==> src/rtl/regfile_8x16_pkg.sv <==
// Shared sizing defaults and word typedefs for the 8x16 register file.
// Also used by the downstream 2:1 mux stage that takes rd0_data/rd1_data.
package regfile_8x16_pkg;

   localparam int RF_DATA_W = 16;
   localparam int RF_DEPTH  = 8;
   localparam int RF_ADDR_W = $clog2(RF_DEPTH);

   typedef logic [RF_DATA_W-1:0] rf_data_t;
   typedef logic [RF_ADDR_W-1:0] rf_addr_t;

endpackage

==> src/rtl/regfile_rd_port.sv <==
// One registered read port: address mux, write bypass, output reg with hold.
// Ports: clk_i, rst_ni, ld_i (accept read), addr_i, mem_i (storage view),
//   wr_en_i/wr_addr_i/wr_data_i (effective write, for bypass), data_o.
//   Macro REGFILE_ZERO_REG_EN forces address 0 to read as zero.
module regfile_rd_port
   import regfile_8x16_pkg::*;
#(
   parameter int DATA_W = RF_DATA_W,
   parameter int DEPTH  = RF_DEPTH,
   parameter int ADDR_W = RF_ADDR_W
) (
   input  logic              clk_i,
   input  logic              rst_ni,
   input  logic              ld_i,
   input  logic [ADDR_W-1:0] addr_i,
   input  logic [DATA_W-1:0] mem_i [DEPTH],
   input  logic              wr_en_i,
   input  logic [ADDR_W-1:0] wr_addr_i,
   input  logic [DATA_W-1:0] wr_data_i,
   output logic [DATA_W-1:0] data_o
);

   logic [ADDR_W-1:0] idx;
   logic              hit;
   logic              zero;
   logic [DATA_W-1:0] data_d;
   logic [DATA_W-1:0] data_q;

   // Addresses wrap modulo DEPTH.
   assign idx = ADDR_W'(int'(addr_i) % DEPTH);
   // wr_addr_i is already reduced by the top.
   assign hit = wr_en_i && (wr_addr_i == idx);

`ifdef REGFILE_ZERO_REG_EN
   assign zero = (idx == '0);
`else
   assign zero = 1'b0;
`endif

   always_comb begin
      data_d = data_q;
      if (ld_i) begin
         if (zero)     data_d = '0;
         else if (hit) data_d = wr_data_i;
         else          data_d = mem_i[idx];
      end
   end

   always_ff @(posedge clk_i or negedge rst_ni) begin
      if (!rst_ni) data_q <= '0;
      else         data_q <= data_d;
   end

   assign data_o = data_q;

endmodule

==> src/rtl/regfile_8x16.sv <==
// DEPTH x DATA_W register file, one write port, two 1-cycle read ports.
// Ports: clk, rst_n, wr_en/wr_addr/wr_data, rd_en, rd0_addr, rd1_addr,
//   hold, rd0_data, rd1_data, rd_valid. Macro: REGFILE_ZERO_REG_EN.
module regfile_8x16
   import regfile_8x16_pkg::*;
#(
   parameter int DATA_W = RF_DATA_W,
   parameter int DEPTH  = RF_DEPTH,
   parameter int ADDR_W = RF_ADDR_W
) (
   input  logic              clk,
   input  logic              rst_n,
   input  logic              wr_en,
   input  logic [ADDR_W-1:0] wr_addr,
   input  logic [DATA_W-1:0] wr_data,
   input  logic              rd_en,
   input  logic [ADDR_W-1:0] rd0_addr,
   input  logic [ADDR_W-1:0] rd1_addr,
   input  logic              hold,
   output logic [DATA_W-1:0] rd0_data,
   output logic [DATA_W-1:0] rd1_data,
   output logic              rd_valid
);

   logic [DATA_W-1:0] mem_q [DEPTH];
   logic [ADDR_W-1:0] widx;
   logic              we;
   logic              ld;
   logic              rd_valid_q;

   assign widx = ADDR_W'(int'(wr_addr) % DEPTH);

`ifdef REGFILE_ZERO_REG_EN
   // Register 0 is hardwired: its writes are dropped, so no bypass either.
   assign we = wr_en && (widx != '0);
`else
   assign we = wr_en;
`endif

   assign ld = rd_en && !hold;

   always_ff @(posedge clk or negedge rst_n) begin
      if (!rst_n) begin
         for (int i = 0; i < DEPTH; i++) mem_q[i] <= '0;
      end else if (we) begin
         mem_q[widx] <= wr_data;
      end
   end

   always_ff @(posedge clk or negedge rst_n) begin
      if (!rst_n)     rd_valid_q <= 1'b0;
      else if (!hold) rd_valid_q <= rd_en;
   end

   regfile_rd_port #(
      .DATA_W (DATA_W),
      .DEPTH  (DEPTH),
      .ADDR_W (ADDR_W)
   ) u_rd0 (
      .clk_i     (clk),
      .rst_ni    (rst_n),
      .ld_i      (ld),
      .addr_i    (rd0_addr),
      .mem_i     (mem_q),
      .wr_en_i   (we),
      .wr_addr_i (widx),
      .wr_data_i (wr_data),
      .data_o    (rd0_data)
   );

   regfile_rd_port #(
      .DATA_W (DATA_W),
      .DEPTH  (DEPTH),
      .ADDR_W (ADDR_W)
   ) u_rd1 (
      .clk_i     (clk),
      .rst_ni    (rst_n),
      .ld_i      (ld),
      .addr_i    (rd1_addr),
      .mem_i     (mem_q),
      .wr_en_i   (we),
      .wr_addr_i (widx),
      .wr_data_i (wr_data),
      .data_o    (rd1_data)
   );

   assign rd_valid = rd_valid_q;

endmodule
==> config.mk <==
export PLATFORM = asap7
export DESIGN_NAME = regfile_8x16
export DESIGN_NICKNAME = d
export VERILOG_FILES = /design/src/rtl/regfile_8x16_pkg.sv /design/src/rtl/regfile_rd_port.sv /design/src/rtl/regfile_8x16.sv
export SDC_FILE = /design/constraint.sdc
export NUM_CORES = 1
export LEC_CHECK = 0
export BUFFER_PORTS_ARGS = -buffer_cell BUFx2_ASAP7_75t_R
export CORE_ASPECT_RATIO = 1.5
export CORE_UTILIZATION = 60
export CORNER = BC
export CTS_BUF_LIST = BUFx4_ASAP7_75t_R
export CTS_CLUSTER_DIAMETER = 8
export DETAILED_ROUTE_END_ITERATION = 12
export GPL_ROUTABILITY_DRIVEN = 0
export PLACE_DENSITY_LB_ADDON = 0.15
export SYNTH_ARGS = -nofsm -noshare
export SYNTH_HDL_FRONTEND = slang
export SYNTH_SLANG_ARGS = --single-unit
==> constraint.sdc <==
# times in ps, capacitances in fF
create_clock -name clk -period 340 [get_ports clk]
set_input_delay 85 -clock clk [delete_from_list [all_inputs] [get_ports clk]]
set_output_delay 85 -clock clk [all_outputs]
set_load 2 [all_outputs]
==> asap7_excerpts/config.mk <==
# From asap7/config.mk (excerpt)
# A value set with ?= is a default, which the design's own settings replace.
export DONT_USE_CELLS          = *x1p*_ASAP7* *xp*_ASAP7*
export DONT_USE_CELLS          += SDF* ICG*
export MIN_ROUTING_LAYER       ?= M2
export MIN_CLK_ROUTING_LAYER   ?= M4
export MAX_ROUTING_LAYER       ?= M7
==> asap7_excerpts/tech.lef <==
# From asap7/lef/asap7_tech_1x_201209.lef (excerpt)
LAYER M1
  TYPE ROUTING ;
  DIRECTION VERTICAL ;
  PITCH 0.036 ;
  WIDTH 0.018 ;
END M1
LAYER M2
  TYPE ROUTING ;
  DIRECTION HORIZONTAL ;
  WIDTH 0.018 ;
  PITCH 0.045 0.036 ;
END M2
LAYER M3
  TYPE ROUTING ;
  DIRECTION VERTICAL ;
  PITCH 0.036 ;
  WIDTH 0.018 ;
END M3
LAYER M4
  TYPE ROUTING ;
  DIRECTION HORIZONTAL ;
  PITCH 0.048 ;
  WIDTH 0.024 ;
END M4
LAYER M5
  TYPE ROUTING ;
  DIRECTION VERTICAL ;
  PITCH 0.048 ;
  WIDTH 0.024 ;
END M5
LAYER M6
  TYPE ROUTING ;
  DIRECTION HORIZONTAL ;
  PITCH 0.064 ;
  WIDTH 0.032 ;
END M6
LAYER M7
  TYPE ROUTING ;
  DIRECTION VERTICAL ;
  PITCH 0.064 ;
  WIDTH 0.032 ;
  TYPE ROUTING ;
  DIRECTION VERTICAL ;
END M7
# From asap7/lef/asap7sc7p5t_28_R_1x_220121a.lef (excerpt)
SITE asap7sc7p5t
  CLASS CORE ;
  SIZE 0.054 BY 0.270 ;
END asap7sc7p5t
==> asap7_excerpts/setRC.tcl <==
# From asap7/setRC.tcl (excerpt)
# Resistance in kohm and capacitance in fF, per um of wire. Final timing uses extracted values instead.
set_layer_rc -layer M2 -resistance 4.62311E-02 -capacitance 1.84542E-01
set_layer_rc -layer M3 -resistance 3.63251E-02 -capacitance 1.53955E-01
set_layer_rc -layer M4 -resistance 2.03083E-02 -capacitance 1.89434E-01
set_layer_rc -layer M5 -resistance 1.93005E-02 -capacitance 1.71593E-01
set_layer_rc -layer M6 -resistance 1.18619E-02 -capacitance 1.76146E-01
set_layer_rc -layer M7 -resistance 1.25311E-02 -capacitance 1.47030E-01
set_wire_rc -signal -resistance 3.23151E-02 -capacitance 1.73323E-01
set_wire_rc -clock -resistance 5.13971E-02 -capacitance 1.44549E-01
==> asap7_excerpts/cells.lib <==
/* Excerpt of the cell library that the flow read, with its values unchanged. It holds, for a
   selection of cell families, the type with the most total area after synthesis (run 1). Some cells
   of the worst setup path after synthesis (run 1) are included. Delay tables are given for some
   arcs of that path, cut to the rows and columns near its slews and loads. Where several tables fit
   an arc's edges, the slowest sets its delay; tables that set no delay on this path are left out.
   Units and nominal conditions, the same in each file, are given once. Other cells, attributes and
   tables are omitted. */
/* asap7/lib/NLDM/asap7sc7p5t_AO_RVT_FF_nldm_211120.lib.gz */
library (asap7sc7p5t_AO_RVT_FF_nldm_211120) {
  delay_model : table_lookup;
  capacitive_load_unit (1,ff);
  leakage_power_unit : "1pW";
  time_unit : "1ps";
  voltage_unit : "1V";
  nom_temperature : 0;
  nom_voltage : 0.77;
  operating_conditions (PVT_0P77V_0C) {
    process : 1;
    temperature : 0;
    voltage : 0.77;
  }
  cell (AO21x1_ASAP7_75t_R) {
    area : 0.08748;
    leakage_power () {
      value : 82.0151;
    }
    pin (Y) {
      direction : output;
      function : "(A1 * A2) + (B)";
    }
    pin (A1) {
      direction : input;
      capacitance : 0.620008;
      rise_capacitance : 0.620008;
      fall_capacitance : 0.611597;
    }
    pin (A2) {
      direction : input;
      capacitance : 0.634173;
      rise_capacitance : 0.634173;
      fall_capacitance : 0.634001;
    }
    pin (B) {
      direction : input;
      capacitance : 0.634463;
      rise_capacitance : 0.626818;
      fall_capacitance : 0.634463;
    }
  }
}
/* asap7/lib/NLDM/asap7sc7p5t_INVBUF_RVT_FF_nldm_220122.lib.gz */
library (asap7sc7p5t_INVBUF_RVT_FF_nldm_211120) {
  lu_table_template (delay_template_7x7_x1) {
    variable_1 : input_net_transition;
    variable_2 : total_output_net_capacitance;
  }
  cell (BUFx3_ASAP7_75t_R) {
    area : 0.08748;
    pin (Y) {
      direction : output;
      function : "A";
      timing () {
        related_pin : "A";
        timing_sense : positive_unate;
        timing_type : combinational;
        cell_fall (delay_template_7x7_x1) {
          index_1 ("10, 20, 40, 80");
          index_2 ("2.88, 5.76, 11.52");
          values ( \
            "15.4008, 18.1104, 22.91", \
            "18.4813, 21.196, 26.0084", \
            "23.1935, 26.0286, 30.9357", \
            "29.7985, 32.795, 37.8172" \
          );
        }
      }
    }
    pin (A) {
      direction : input;
      capacitance : 0.693513;
      rise_capacitance : 0.693366;
      fall_capacitance : 0.693513;
    }
  }
  cell (INVx1_ASAP7_75t_R) {
    area : 0.04374;
    pin (Y) {
      direction : output;
      function : "!A";
      timing () {
        related_pin : "A";
        timing_sense : negative_unate;
        timing_type : combinational;
        cell_fall (delay_template_7x7_x1) {
          index_1 ("5, 10, 20, 40");
          index_2 ("0.72, 1.44");
          values ( \
            "4.69356, 6.37879", \
            "5.91043, 7.93671", \
            "7.4414, 10.1602", \
            "9.35102, 13.0167" \
          );
        }
      }
    }
    pin (A) {
      direction : input;
      capacitance : 0.683716;
      rise_capacitance : 0.683678;
      fall_capacitance : 0.683716;
    }
  }
}
/* asap7/lib/NLDM/asap7sc7p5t_OA_RVT_FF_nldm_211120.lib.gz */
library (asap7sc7p5t_OA_RVT_FF_nldm_211120) {
  lu_table_template (delay_template_7x7_x1) {
    variable_1 : input_net_transition;
    variable_2 : total_output_net_capacitance;
  }
  cell (OA21x2_ASAP7_75t_R) {
    area : 0.10206;
    leakage_power () {
      value : 118.393;
    }
    pin (Y) {
      direction : output;
      function : "(A1 * B) + (A2 * B)";
      timing () {
        related_pin : "B";
        timing_sense : positive_unate;
        timing_type : combinational;
        when : "(A1 * !A2)";
        cell_rise (delay_template_7x7_x1) {
          index_1 ("10, 20");
          index_2 ("1.44, 2.88");
          values ( \
            "17.1387, 19.688", \
            "18.9316, 21.4773" \
          );
        }
      }
    }
    pin (A1) {
      direction : input;
      capacitance : 0.618357;
      rise_capacitance : 0.61012;
      fall_capacitance : 0.618357;
    }
    pin (A2) {
      direction : input;
      capacitance : 0.64849;
      rise_capacitance : 0.64849;
      fall_capacitance : 0.648421;
    }
    pin (B) {
      direction : input;
      capacitance : 0.636321;
      rise_capacitance : 0.636321;
      fall_capacitance : 0.629252;
    }
  }
}
/* asap7/lib/NLDM/asap7sc7p5t_SIMPLE_RVT_FF_nldm_211120.lib.gz */
library (asap7sc7p5t_SIMPLE_RVT_FF_nldm_250407) {
  lu_table_template (delay_template_7x7) {
    variable_1 : input_net_transition;
    variable_2 : total_output_net_capacitance;
  }
  cell (AND2x2_ASAP7_75t_R) {
    area : 0.08748;
    cell_leakage_power : 91.3895;
    leakage_power () {
      value : 91.3895;
    }
    pin (Y) {
      direction : output;
      function : "(A * B)";
    }
    pin (A) {
      direction : input;
      capacitance : 0.565527;
      rise_capacitance : 0.565527;
      fall_capacitance : 0.554236;
    }
    pin (B) {
      direction : input;
      capacitance : 0.577011;
      rise_capacitance : 0.576139;
      fall_capacitance : 0.577011;
    }
  }
  cell (NAND2x1_ASAP7_75t_R) {
    area : 0.08748;
    pin (Y) {
      direction : output;
      function : "(!A) + (!B)";
      timing () {
        related_pin : "B";
        timing_sense : negative_unate;
        timing_type : combinational;
        cell_rise (delay_template_7x7) {
          index_1 ("20, 40");
          index_2 ("0.72, 1.44, 2.88");
          values ( \
            "10.0462, 12.84, 17.2648", \
            "13.3297, 16.99, 22.7989" \
          );
        }
      }
    }
    pin (A) {
      direction : input;
      capacitance : 1.07898;
      rise_capacitance : 1.07898;
      fall_capacitance : 1.04531;
    }
    pin (B) {
      direction : input;
      capacitance : 1.08055;
      rise_capacitance : 1.07894;
      fall_capacitance : 1.08055;
    }
  }
  cell (NOR2x1_ASAP7_75t_R) {
    area : 0.08748;
    cell_leakage_power : 45.8729;
    leakage_power () {
      value : 45.8729;
    }
    pin (Y) {
      direction : output;
      function : "(!A * !B)";
    }
    pin (A) {
      direction : input;
      capacitance : 1.08944;
      rise_capacitance : 1.05275;
      fall_capacitance : 1.08944;
    }
    pin (B) {
      direction : input;
      capacitance : 1.10419;
      rise_capacitance : 1.10419;
      fall_capacitance : 1.10223;
    }
  }
  cell (OR4x1_ASAP7_75t_R) {
    area : 0.10206;
    pin (Y) {
      direction : output;
      function : "(A) + (B) + (C) + (D)";
      timing () {
        related_pin : "B";
        timing_sense : positive_unate;
        timing_type : combinational;
        cell_fall (delay_template_7x7) {
          index_1 ("5, 10");
          index_2 ("1.44, 2.88, 5.76");
          values ( \
            "26.6206, 31.3224, 39.2383", \
            "27.5613, 32.2623, 40.1823" \
          );
        }
      }
    }
    pin (A) {
      direction : input;
      capacitance : 0.65693;
      rise_capacitance : 0.65693;
      fall_capacitance : 0.65538;
    }
    pin (B) {
      direction : input;
      capacitance : 0.613645;
      rise_capacitance : 0.602144;
      fall_capacitance : 0.613645;
    }
    pin (C) {
      direction : input;
      capacitance : 0.612334;
      rise_capacitance : 0.599666;
      fall_capacitance : 0.612334;
    }
    pin (D) {
      direction : input;
      capacitance : 0.630443;
      rise_capacitance : 0.61667;
      fall_capacitance : 0.630443;
    }
  }
}
/* asap7/lib/NLDM/asap7sc7p5t_SEQ_RVT_FF_nldm_220123.lib */
library (asap7sc7p5t_SEQ_RVT_FF_nldm_220123) {
  cell (DFFASRHQNx1_ASAP7_75t_R) {
    area : 0.37908;
    leakage_power () {
      value : 190.671;
    }
    pin (QN) {
      direction : output;
      function : "IQN";
    }
    pin (CLK) {
      direction : input;
      capacitance : 0.503152;
      rise_capacitance : 0.503152;
      fall_capacitance : 0.502958;
    }
    pin (D) {
      direction : input;
      capacitance : 0.623429;
      rise_capacitance : 0.623429;
      fall_capacitance : 0.620511;
    }
    pin (RESETN) {
      direction : input;
      capacitance : 0.802909;
      rise_capacitance : 0.802909;
      fall_capacitance : 0.800303;
    }
    pin (SETN) {
      direction : input;
      capacitance : 1.16446;
      rise_capacitance : 1.16211;
      fall_capacitance : 1.16446;
    }
    ff (IQN,IQNN) {
      clear : "!SETN";
      clocked_on : "CLK";
      next_state : "!D";
      preset : "!RESETN";
    }
  }
}
# Word level (Yosys, flattened, before mapping)

Cells that the tools add are included.

Register bits after elaboration: 161
Word-level logic and storage cells: 36

$lt $le $gt $ge: 4
Eq/ne operators: 2
Multiplexer cells: 11
Bitwise gates (word level): 3
Reduce and logical (&&, ||, !) cells: 5

Operator list:

| kind               | number |
|---|---|
| $bwmux 128         | 1 |
| $mux 16            | 7 |
| $bmux 16 s3        | 2 |
| $demux 16 s3       | 1 |
| $ge 4x4->1 const B | 3 |
| $not 3->4          | 3 |
| $eq 3x3->1         | 2 |
| $logic_and 1x1->1  | 4 |
| $lt 4x1->1 const B | 1 |
| $logic_not 1->1    | 1 |

# Logic depth before layout (Yosys ltp)

Gate-level depths: netlist (run 1).

Depth in word-level cells: 6
Mapped depth: 7
Gate-level depth less buffers: 4

# Cells and area by module

Synthesis (run 1) repeated with hierarchy kept, for this count alone.

Cell total of the unflattened synthesis: 1137
Area total of the unflattened synthesis: 151.049 um^2

By module, submodules not included:

| module                  | instances | cells each | area an instance (um^2) | sequential area each (um^2) |
|---|---|---|---|---|
| regfile_8x16            | 1         | 581        | 84.783                  | 48.901 |
| regfile_rd_port (u_rd0) | 1         | 278        | 33.140                  | 6.065 |
| regfile_rd_port (u_rd1) | 1         | 278        | 33.126                  | 6.065 |

# Least setup slack after synthesis (run 1)

Ideal clock, no wire load.

Kind: input -> register
From: in wr_en
To: reg mem_q[113] (netlist name)
Library setup time: 14.7 ps
Arrival time: 197.0 ps
Path slack: 128.3 ps
Stages: 6
Path buffers: 2
Path through: BUFx3 -> INVx1 -> OR4x1 -> BUFx3 -> NAND2x1 -> OA21x2

RTL lines:

| element                         | RTL line           | text |
|---|---|---|
| from (decl)                     | regfile_8x16.sv:13 | `input logic wr_en,` |
| to (signal, indexed assignment) | regfile_8x16.sv:46 | `mem_q[widx] <= wr_data;` |
| to (decl)                       | regfile_8x16.sv:25 | `logic [DATA_W-1:0] mem_q [DEPTH];` |

# Worst setup path in the final report (run 1)

From: in rd0_addr[1]
To: reg u_rd0.data_q[3], in the netlist u_rd0.data_o[3]

Word-level cells in the longest chain between the ends: 5

RTL lines:

| element                                     | RTL line              | text |
|---|---|---|
| from (decl)                                 | regfile_8x16.sv:17    | `input logic [ADDR_W-1:0] rd0_addr,` |
| $not 3->4 (implied by the code)             | regfile_rd_port.sv:45 | `else data_d = mem_i[idx];` |
| $bmux 16 s3                                 | regfile_rd_port.sv:45 |  |
| $mux 16 (implied by the code) (2 in series) | regfile_rd_port.sv:45 |  |
| $mux 16 *                                   | regfile_rd_port.sv:44 | `else if (hit) data_d = wr_data_i;` |
| to (signal assigned)                        | regfile_rd_port.sv:51 | `else data_q <= data_d;` |
| to (decl)                                   | regfile_rd_port.sv:27 | `logic [DATA_W-1:0] data_q;` |

Mark *: on every way between the ends. The rest lies on a longest branch, timed or not. The select of a mux whose other input is x is not followed.
A chain may end at the register's enable or synchronous reset.

# Use of the excerpt's cells after synthesis (run 1)

Cells by type:

| cell                          | number | area of all instances (um^2) |
|---|---|---|
| DFFASRHQNx1                   | 161    | 61.032 |
| AO21x1                        | 175    | 15.309 |
| AND2x2                        | 112    | 9.798 |
| NOR2x1                        | 111    | 9.710 |
| OA21x2                        | 56     | 5.715 |
| NAND2x1                       | 42     | 3.674 |
| INVx1                         | 66     | 2.887 |
| BUFx3                         | 26     | 2.274 |
| OR4x1                         | 2      | 0.204 |
| types not in the excerpt (14) | 264    | 30.516 |
| all cells                     | 1015   | 141.120 |

# Worst setup path after synthesis (run 1), arc by arc

Ideal clock, no wire load.

Kind: input -> register
Arrival at the input port: 85.0 ps

Arcs:

| cell    | pins   | edge in and out | slew at the input (ps) | fanout | load (fF) | arc delay (ps) |
|---|---|---|---|---|---|---|
| BUFx3   | A to Y | rise to rise    | 0.0                    | 9      | 5.68      | 14.6 |
| INVx1   | A to Y | rise to fall    | 14.4                   | 2      | 1.23      | 8.2 |
| OR4x1   | B to Y | fall to fall    | 9.8                    | 5      | 4.17      | 35.8 |
| BUFx3   | A to Y | fall to fall    | 26.8                   | 10     | 11.00     | 27.2 |
| NAND2x1 | B to Y | fall to rise    | 21.5                   | 1      | 0.64      | 10.0 |
| OA21x2  | B to Y | rise to rise    | 13.1                   | 1      | 0.62      | 16.2 |

Arrival time: 197.0 ps
Required time: 325.3 ps
Path slack: 128.3 ps

==> reports/metrics.csv, run 1 <==
stage,metric,value,unit
global_routing,grt_pass1_vias,9124,
timing,holdWs,34.4,ps
place,hpwl,2030,um
critical_path,slowest_stage,INVx2,
detailed_routing,drt-initial-drc-count,330,
critical_path,crit_buf_inv,3,
final_layout,antenna_cells,0,
logic_synthesis,postSynthRegisterBits,161,
place,postPlaceCellArea,151,um2
logic_synthesis,syn_area,141,um2
critical_path,critPathLaunchType,primary input,
critical_path,critPathTopFamily,buffers and inverters,
global_routing,grt_max_degree,73,
logic_synthesis,netlist_instances,1015,
place,port_buffers,62,
floorplan,ios,63,
hold_path,min_path_type,in2async,
power,peakVddDrop,0.00364,V
clock_network,root_buffer,BUFx4,
floorplan,die_h,20.8,um
clock_network,cts_made_buffers,17,
power,p_per_area,13300,nW/um2
clock_network,ctsHoldBuffers,0,
run_status,status,"finished, final reports clean",
clock_network,postCtsSetupBuffers,0,
floorplan,die-area,302,um2
floorplan,design.core.area,232,um2
detailed_routing,wl_per_cell,2.46,um
critical_path,critical_path_required,381,ps
flow_run,max_cap_violations,0,
detailed_routing,num_vias,10300,
timing,finalSetupViolations,0,
logic_synthesis,ys_seq_area_frac,0.432,
floorplan,start_util,0.607,
global_routing,grt.total_usage,0.134,
detailed_routing,antenna_left,0,
final_layout,final_common_cell,AO21x1,
final_layout,fin_util,0.664,
logic_synthesis,yosysUniqueCellTypes,23,
timing,fmax,4500,MHz
global_routing,grt_overflow,0,
timing,rsz0062_at_grt,false,
floorplan,die_w,14.5,um
clock_network,clock_path_buffers,2,
logic_synthesis,avgSynthCellArea,0.139,um2
critical_path,critical_path_class,in2reg,
power,p_leak,71.4,nW
clock_network,htree_levels,4,
timing,worst_slew_pin_slew,149,ps
final_layout,synthToLayoutAreaGrowth,9.32,%
detailed_routing,dr.pass1.iters,4,
timing,timing.final.crit_share,0.654,
global_routing,grt_pass1_wl,5020,um
critical_path,crit_chain,"BUFx2, INVx2, BUFx6f, AOI21x1, AO221x1, OA21x2",
timing,slew_viol_final,0,
final_layout,fill_cells,1341,
timing,fin_setup_tns,0,ps
clock_network,clkSinkCount,161,
detailed_routing,via_per_inst,7.73,
timing,finalHoldViolations,0,
detailed_routing,drc,0,
clock_network,cts_tree,built,
floorplan,row_count,69,
timing,slew_headroom,0.533,
final_layout,drive_gt1_frac,0.242,
clock_network,clkTransAtPathRegs,18,ps
timing,fin_skew,3.98,ps
final_layout,fin_area,154,um2
final_layout,layout_common_cells,"AO21x1, DFFASRHQNx1, TIEHIx1",
final_layout,layout.nets,1214,
critical_path,worst_ep_arrival_time,264,ps
timing,fin_crit,222,ps
critical_path,cpPeakStageDelay,45,ps
critical_path,endpoint_kind,register,
critical_path,worstPathMaxFanout,28,
detailed_routing,drt-total-wl,3280,um
clock_network,clk_latency,58,ps
logic_synthesis,ys_warn_count,1,
clock_network,postCtsResizedCells,0,
-- through the flow --
stage / worst slack (ps) / std cells / total power, mW
final: 118 / 1335 / 2.05
after global routing: 113 / 1335 / 2.11
after CTS: 117 / 1335 / 2.05
after detailed placement: 62.7 / 1303 / 1.66
after global placement: 64.8 / 1303 / 1.65
after floorplan: 128 / 1175 / 1.54
-- worst paths after layout --
path	end	start	cells past startpoint	slack, ps
max reg2reg	u_rd0.data_o[13]	mem_q[29]	4	201
max	u_rd0.data_o[3]	rd0_addr[1]	6	118
min	mem_q[112]	rst_n	1	34
max in group asynchronous	mem_q[22]	rst_n	2	211
min in group clk	rd_valid	rd_valid	1	38
min reg2reg	rd_valid	rd_valid	1	38
-- power by group --
part / total, mW / internal [mW] / switching [mW]
sequential: 0.955 / 0.810 / 0.145
clock: 0.408 / 0.149 / 0.259
combinational: 0.691 / 0.371 / 0.320
total: 2.05 / 1.33 / 0.724
-- kinds of logic (layout without fill, tap and decap cells) --
family	after synthesis	count (layout)	share of synthesized area
AOI/OAI and AO/OA	385	385	0.296
xor gates and xnor gates	6	6	0.00734
buffers and inverters	162	184	0.0766
DFF	161	161	0.432
other	1	161	0.000310
and+or+nand+nor	300	300	0.187
-- routing by layer --
| layer | up-vias | wire length, um | GRT usage | part of all wire |
|---|---|---|---|---|
| M1 | 3653 | - | - | - |
| M7 | - | 0 | 0 | 0 |
| M5 | 0 | 51 | 0.0223 | 0.016 |
| M4 | 61 | 507 | 0.0317 | 0.15 |
| M6 | 0 | 0 | 0 | 0 |
| M2 | 5710 | 1040 | 0.319 | 0.32 |
| M3 | 897 | 1680 | 0.281 | 0.51 |
-- state kept, by name, summed over array words and instances, names as in the netlist --
register,cells
mem_q,128
u_rd0.data_o,16
u_rd1.data_o,16
rd_valid,1
-- worst register-to-register path, delay by kind of cell (launching register included) --
family,cells,stage delay (ps)
simple gates,1,15
compound gates,3,56
flops,1,53
-- synthesized netlist by cell type --
cell         number  share of area
BUFx3            26          0.016
BUFx4f            3         0.0025
INVx2             2        0.00083
XNOR2x2           1         0.0011
INVx1            66          0.020
OA21x2           56          0.041
AND2x2          112          0.069
AO21x1          175           0.11
AO221x1          64          0.066
DFFASRHQNx1     161           0.43
AOI22x1          32          0.033
AOI21x1          40          0.033
OR4x1             2         0.0014
AND4x2            2         0.0017
OAI21x1          18          0.015
TIEHIx1           1        0.00031
AND3x1           25          0.015
AND4x1            6         0.0043
XNOR2x1           5         0.0062
NAND2x1          42          0.026
BUFx6f            6         0.0062
NOR2x1          111          0.069
BUFx2            59          0.030
-- cell type report --
cell class,instances,area [um2],area share
clock buffer,19,1.94,0.0126
clock inverter,13,0.889,0.00577
inverter,68,3.00,0.0195
multi-input combinational,691,69.3,0.449
sequential,161,61.0,0.396
tap,138,4.02,0.0261
tie,161,7.04,0.0456
timing repair buffer,84,7.04,0.0456
Note: power is estimated with default switching activity, not from simulation.
==> run 2: changes to the inputs <==
==> constraint.sdc (replaced) <==
# times in ps, capacitances in fF
create_clock -name clk -period 210 [get_ports clk]
set_input_delay 52.5 -clock clk [delete_from_list [all_inputs] [get_ports clk]]
set_output_delay 52.5 -clock clk [all_outputs]
set_load 2 [all_outputs]
==> run 2 against run 1 <==
- critical path depth down 4
- global-route usage grew 0.051 points
- clock skew grew 0.52 ps
- critical path type is now reg2out
- flip-flop and latch count stayed put
- cell area grew 2.3%
- first-iteration DRC count decreased by 0.30%
- die area stayed put
- core utilization grew 1.5 points
==> reports/metrics.csv, run 2 (same netlist as run 1, synthesis figures left out) <==
stage,metric,value,unit,change
run_status,status,"finished, final reports clean",,
final_layout,layout_common_cells,"AO21x1, DFFASRHQNx1, TIEHIx1",,
final_layout,synthToLayoutAreaGrowth,11.9,%,
clock_network,cts_tree,built,,
final_layout,layout.nets,1245,,+2.6%
critical_path,endpoint_kind,primary output,,
timing,finalSetupViolations,0,,unchanged
detailed_routing,drt-total-wl,3280,um,-0.12%
critical_path,critPathLaunchType,register,,
final_layout,fin_util,0.679,,+0.0154
timing,rsz0062_at_grt,false,,
global_routing,grt_max_degree,41,,-44%
timing,fin_setup_tns,0,ps,unchanged
timing,worst_slew_pin_slew,109,ps,-40.4 ps
clock_network,htree_levels,4,,unchanged
place,hpwl,2180,um,+7.6%
detailed_routing,via_per_inst,7.64,,-1.2%
global_routing,grt_pass1_vias,9308,,+2.0%
critical_path,worst_ep_arrival_time,137,ps,-127 ps
floorplan,start_util,0.607,,unchanged
floorplan,die_h,20.8,um,unchanged
clock_network,postCtsResizedCells,0,,unchanged
clock_network,clk_latency,59,ps,about the same
final_layout,fill_cells,1234,,-8.0%
critical_path,critical_path_required,158,ps,-224 ps
timing,timing.final.crit_share,0.900,,
critical_path,r2r_cells,4,,unchanged
floorplan,die-area,302,um2,unchanged
critical_path,slowest_stage,DFFASRHQNx1,,
timing,fin_skew,4.50,ps,+0.518 ps
critical_path,critical_path_class,reg2out,,
global_routing,grt.total_usage,0.134,,+0.000506
clock_network,cts_made_buffers,17,,unchanged
detailed_routing,wl_per_cell,2.40,um,-2.4%
final_layout,regMostFlops,mem_q,,
final_layout,drive_gt1_frac,0.261,,+0.0191
flow_run,max_cap_violations,0,,unchanged
detailed_routing,num_vias,10400,,+1.1%
final_layout,largest_reg_flops,128,,unchanged
timing,fmax,5290,MHz,
final_layout,antenna_cells,0,,unchanged
clock_network,clkTransAtPathRegs,21,ps,+3 ps
detailed_routing,dr.pass1.iters,4,,unchanged
clock_network,root_buffer,BUFx4,,
critical_path,crit_chain,"INVx1, BUFx2",,
critical_path,r2r-end,u_rd1.data_o[15],,
global_routing,grt_overflow,0,,unchanged
critical_path,crit_buf_inv,2,,-1
final_layout,final_common_cell,AO21x1,,
critical_path,cpPeakStageDelay,52,ps,+8 ps
detailed_routing,drc,0,,unchanged
power,peakVddDrop,0.00505,V,+39%
clock_network,clkSinkCount,161,,unchanged
critical_path,r2r_start,mem_q[47],,
floorplan,row_count,69,,unchanged
clock_network,clock_path_buffers,2,,unchanged
timing,finalHoldViolations,0,,unchanged
timing,fin_crit,189,ps,
place,port_buffers,62,,unchanged
clock_network,postCtsSetupBuffers,0,,unchanged
floorplan,design.core.area,232,um2,unchanged
global_routing,grt_pass1_wl,5050,um,+0.78%
floorplan,die_w,14.5,um,unchanged
critical_path,r2r_slack,71,ps,-131 ps
timing,slew_viol_final,0,,unchanged
power,p_leak,75.1,nW,+5.1%
floorplan,ios,63,,unchanged
power,p_per_area,21200,nW/um2,+59%
timing,slew_headroom,0.659,,+0.126
hold_path,min_path_type,in2async,,
detailed_routing,drt-initial-drc-count,329,,-0.30%
critical_path,worstPathMaxFanout,2,,-93%
critical_path,critPathTopFamily,flip-flops,,
detailed_routing,antenna_left,0,,unchanged
==> run 2: changes by cell type in the layout (fill, tap and decap cells not counted), sizes merged <==
cell / change
INV: +2
BUF: +29
==> run 2: cell type report <==
type,count,area [um2],area share
Tie cell,161,7.04,0.0446
Inverter,68,3.00,0.0190
Tap cell,138,4.02,0.0255
Clock inverter,15,1.15,0.00730
Clock buffer,17,1.74,0.0110
Sequential cell,161,61.0,0.387
Multi-Input combinational cell,691,69.3,0.439
Timing Repair Buffer,115,10.6,0.0669
==> run 2: worst max path at each step <==
stage | startpoint | to | cells past startpoint
after floorplan | wr_en | mem_q[113] | 6
after global placement | wr_addr[0] | u_rd1.data_o[8] | 6
after detailed placement | wr_addr[0] | u_rd1.data_o[8] | 6
after CTS | u_rd0.data_o[3] | rd0_data[3] | 2
after global routing | u_rd0.data_o[5] | rd0_data[5] | 2
final | u_rd0.data_o[5] | rd0_data[5] | 2
==> run 2: routing by layer <==
metal  global-route usage  share of wire  vias to the layer above  wire length [um]
M1                      -              -                     3715                 -
M2                  0.315           0.31                     5740              1020
M3                  0.279           0.50                      916              1650
M4                 0.0359           0.16                       66               537
M5                 0.0269          0.020                        0                64
M6                      0              0                        0                 0
M7                      0              0                        -                 0
==> run 2: through the flow <==
step | hold WS, ps | cells | power [mW] | area [um2] | worst slack (ps)
CTS | 10.6 | 1366 | 3.34 | 158 | 19.6
global placement | 38.4 | 1333 | 2.68 | 155 | 10.6
floorplan | 35.6 | 1175 | 2.50 | 148 | 30.8
global route | 9.78 | 1366 | 3.44 | 158 | 15.2
detailed placement | 39.5 | 1333 | 2.70 | 155 | 9.55
finish | 9.04 | 1366 | 3.35 | 158 | 21.0
==> run 2: power breakdown <==
part	switching (mW)	internal, mW	total (mW)
combinational	0.522	0.613	1.14
sequential	0.234	1.31	1.54
clock	0.437	0.230	0.667
==> run 2: repair_timing <==
action	4_1_cts	5_1_grt
setup endpoints to repair	0	0
hold endpoints to repair	1	0
hold buffers	1	0
==> run 3: changes to the inputs <==
--- a/config.mk
+++ b/config.mk
@@ -13,6 +13,7 @@
 export CTS_CLUSTER_DIAMETER = 8
 export DETAILED_ROUTE_END_ITERATION = 12
 export GPL_ROUTABILITY_DRIVEN = 0
+export GPL_TIMING_DRIVEN = 0
 export PLACE_DENSITY_LB_ADDON = 0.15
 export SYNTH_ARGS = -nofsm -noshare
 export SYNTH_HDL_FRONTEND = slang
==> run 3 against run 2 <==
- combinational power about the same
- clock-buffer cell count increased by 1
- setup slack improved by 4.0 ps
- via count increased by 0.65%
- register-to-register slack got worse by 2 ps
- wire length increased by 5.7%
- total power increased by 1.2%
- sequential power about the same
- critical path depth unchanged
- cell area increased by 1.1%
- die area unchanged
- critical path type unchanged
- highest routed layer unchanged
==> reports/metrics.csv, run 3 (same netlist as run 1, synthesis figures left out) <==
stage,metric,value,unit,change
clock_network,clk_latency,59,ps,about the same
floorplan,die-area,302,um2,unchanged
global_routing,grt_max_degree,59,,+44%
detailed_routing,antenna_left,0,,unchanged
critical_path,critPathTopFamily,flip-flops,,
timing,fin_skew,4.82,ps,+0.325 ps
timing,slew_headroom,0.664,,+0.00467
critical_path,endpoint_kind,primary output,,
detailed_routing,wl_per_cell,2.49,um,+3.7%
critical_path,critPathLaunchType,register,,
final_layout,synthToLayoutAreaGrowth,13.0,%,
critical_path,critical_path_class,reg2out,,
critical_path,cp.depth,2,,unchanged
flow_run,max_cap_violations,0,,unchanged
critical_path,r2r_slack,68,ps,-2 ps
clock_network,clkTransAtPathRegs,21,ps,about the same
final_layout,regMostFlops,mem_q,,
final_layout,layoutNonFillerInstCount,1392,,+1.9%
global_routing,grt.total_usage,0.142,,+0.00754
critical_path,r2r_cells,4,,unchanged
critical_path,crit_buf_inv,2,,unchanged
global_routing,grt_pass1_wl,5260,um,+4.1%
timing,worst_slew_pin_slew,108,ps,-1.49 ps
clock_network,cts_made_buffers,17,,unchanged
detailed_routing,via_per_inst,7.55,,-1.2%
place,dp_cells,1360,,+2.0%
hold_path,min_path_type,in2async,,
place,hpwl,2770,um,+27%
timing,timing.final.crit_share,0.881,,-0.0191
detailed_routing,drt-total-wl,3460,um,+5.7%
timing,holdWs,6.78,ps,-2.27 ps
critical_path,startpoint,u_rd1.data_o[5],,
timing,slew_viol_final,0,,unchanged
floorplan,die_h,20.8,um,unchanged
clock_network,ctsHoldBuffers,1,,unchanged
final_layout,largest_reg_flops,128,,unchanged
critical_path,r2r-end,u_rd1.data_o[7],,
critical_path,cpPeakStageDelay,49,ps,-3 ps
clock_network,clkSinkCount,161,,unchanged
critical_path,r2r_start,mem_q[7],,
floorplan,row_count,69,,unchanged
critical_path,critical_path_required,158,ps,about the same
timing,rsz0062_at_grt,false,,
detailed_routing,dr.pass1.iters,5,,+1
place,port_buffers,44,,-29%
timing,fin_crit,185,ps,-4.02 ps
critical_path,slowest_stage,DFFASRHQNx1,,
floorplan,design.core.area,232,um2,unchanged
critical_path,worstPathMaxFanout,2,,unchanged
timing,fmax,5410,MHz,+2.2%
timing,finalHoldViolations,0,,unchanged
floorplan,start_util,0.607,,unchanged
final_layout,fin_util,0.686,,+0.00728
power,peakVddDrop,0.00564,V,+12%
clock_network,cts_tree,built,,
run_status,status,"finished, final reports clean",,
floorplan,ios,63,,unchanged
critical_path,crit_end,rd1_data[5],,
power,p_leak,75.6,nW,+0.65%
global_routing,grt_pass1_vias,9485,,+1.9%
power,p_per_area,21200,nW/um2,+0.10%
final_layout,final_common_cell,AO21x1,,
detailed_routing,drt-initial-drc-count,391,,+19%
floorplan,die_w,14.5,um,unchanged
final_layout,antenna_cells,0,,unchanged
clock_network,htree_levels,4,,unchanged
final_layout,layout.nets,1272,,+2.2%
detailed_routing,num_vias,10500,,+0.65%
final_layout,fill_cells,1313,,+6.4%
critical_path,crit_chain,"INVx1, BUFx2",,
timing,fin_setup_tns,0,ps,unchanged
timing,finalSetupViolations,0,,unchanged
clock_network,root_buffer,BUFx4,,
final_layout,layout_common_cells,"AO21x1, DFFASRHQNx1, TIEHIx1",,
clock_network,clock_path_buffers,2,,unchanged
final_layout,drive_gt1_frac,0.276,,+0.0145
clock_network,postCtsResizedCells,0,,unchanged
clock_network,postCtsSetupBuffers,0,,unchanged
global_routing,grt_overflow,0,,unchanged
detailed_routing,drc,0,,unchanged
critical_path,worst_ep_arrival_time,133,ps,-4 ps
-- run 3: changes by cell type in the layout (fill, tap and decap cells not counted), sizes merged --
| cell | delta |
|---|---|
| CKINVDC | +1 |
| INV | -3 |
| BUF | +28 |
-- run 3: per-stage QoR --
stage / total power, mW / setup WS (ps) / cell area, um2
after detailed placement: 2.72 / -6.03 / 156
after global routing: 3.48 / 19.1 / 160
after global placement: 2.70 / -55.0 / 155
final: 3.39 / 25.0 / 160
after floorplan: 2.50 / 30.8 / 148
after CTS: 3.37 / 24.4 / 160
-- run 3: metal layers --
metal / track usage / wire (um) / part of all wire
M3: 0.315 / 1860 / 0.54
M6: 0 / 0 / 0
M7: 0 / 0 / 0
M5: 0.0327 / 108 / 0.031
M4: 0.0295 / 412 / 0.12
M2: 0.312 / 1080 / 0.31
-- run 3: worst register-to-register path, delay by kind of cell, from the launching register on --
| family | cells | stage delay [ps] |
|---|---|---|
| flip-flops | 1 | 51 |
| AO/OA/AOI/OAI | 3 | 55 |
| AND/OR/NAND/NOR | 1 | 21 |
-- run 3: how the worst min path moves through the flow --
stage                        start  depth (start not counted)              end
after floorplan              rst_n                          0         mem_q[0]
after global placement    rd_valid                          1         rd_valid
after detailed placement  rd_valid                          1         rd_valid
after CTS                    rst_n                          2  u_rd1.data_o[3]
after global routing         rst_n                          2  u_rd1.data_o[3]
final                        rst_n                          2  u_rd1.data_o[3]
-- run 3: area by class of cell --
| type | instances | area [um2] | area share |
|---|---|---|---|
| Tie cell | 161 | 7.04 | 0.0441 |
| Buffer | 94 | 7.80 | 0.0489 |
| Tap cell | 138 | 4.02 | 0.0252 |
| Inverter | 68 | 3.00 | 0.0188 |
| Multi-Input combinational cell | 691 | 69.2 | 0.434 |
| Clock buffer | 18 | 1.84 | 0.0115 |
| Timing Repair Buffer | 48 | 4.26 | 0.0267 |
| Sequential cell | 161 | 61.0 | 0.383 |
| Clock inverter | 13 | 1.30 | 0.00813 |
-- run 3: where the power goes --
group	internal (mW)	switching, mW
clock network	0.241	0.443
logic	0.618	0.532
registers	1.31	0.240
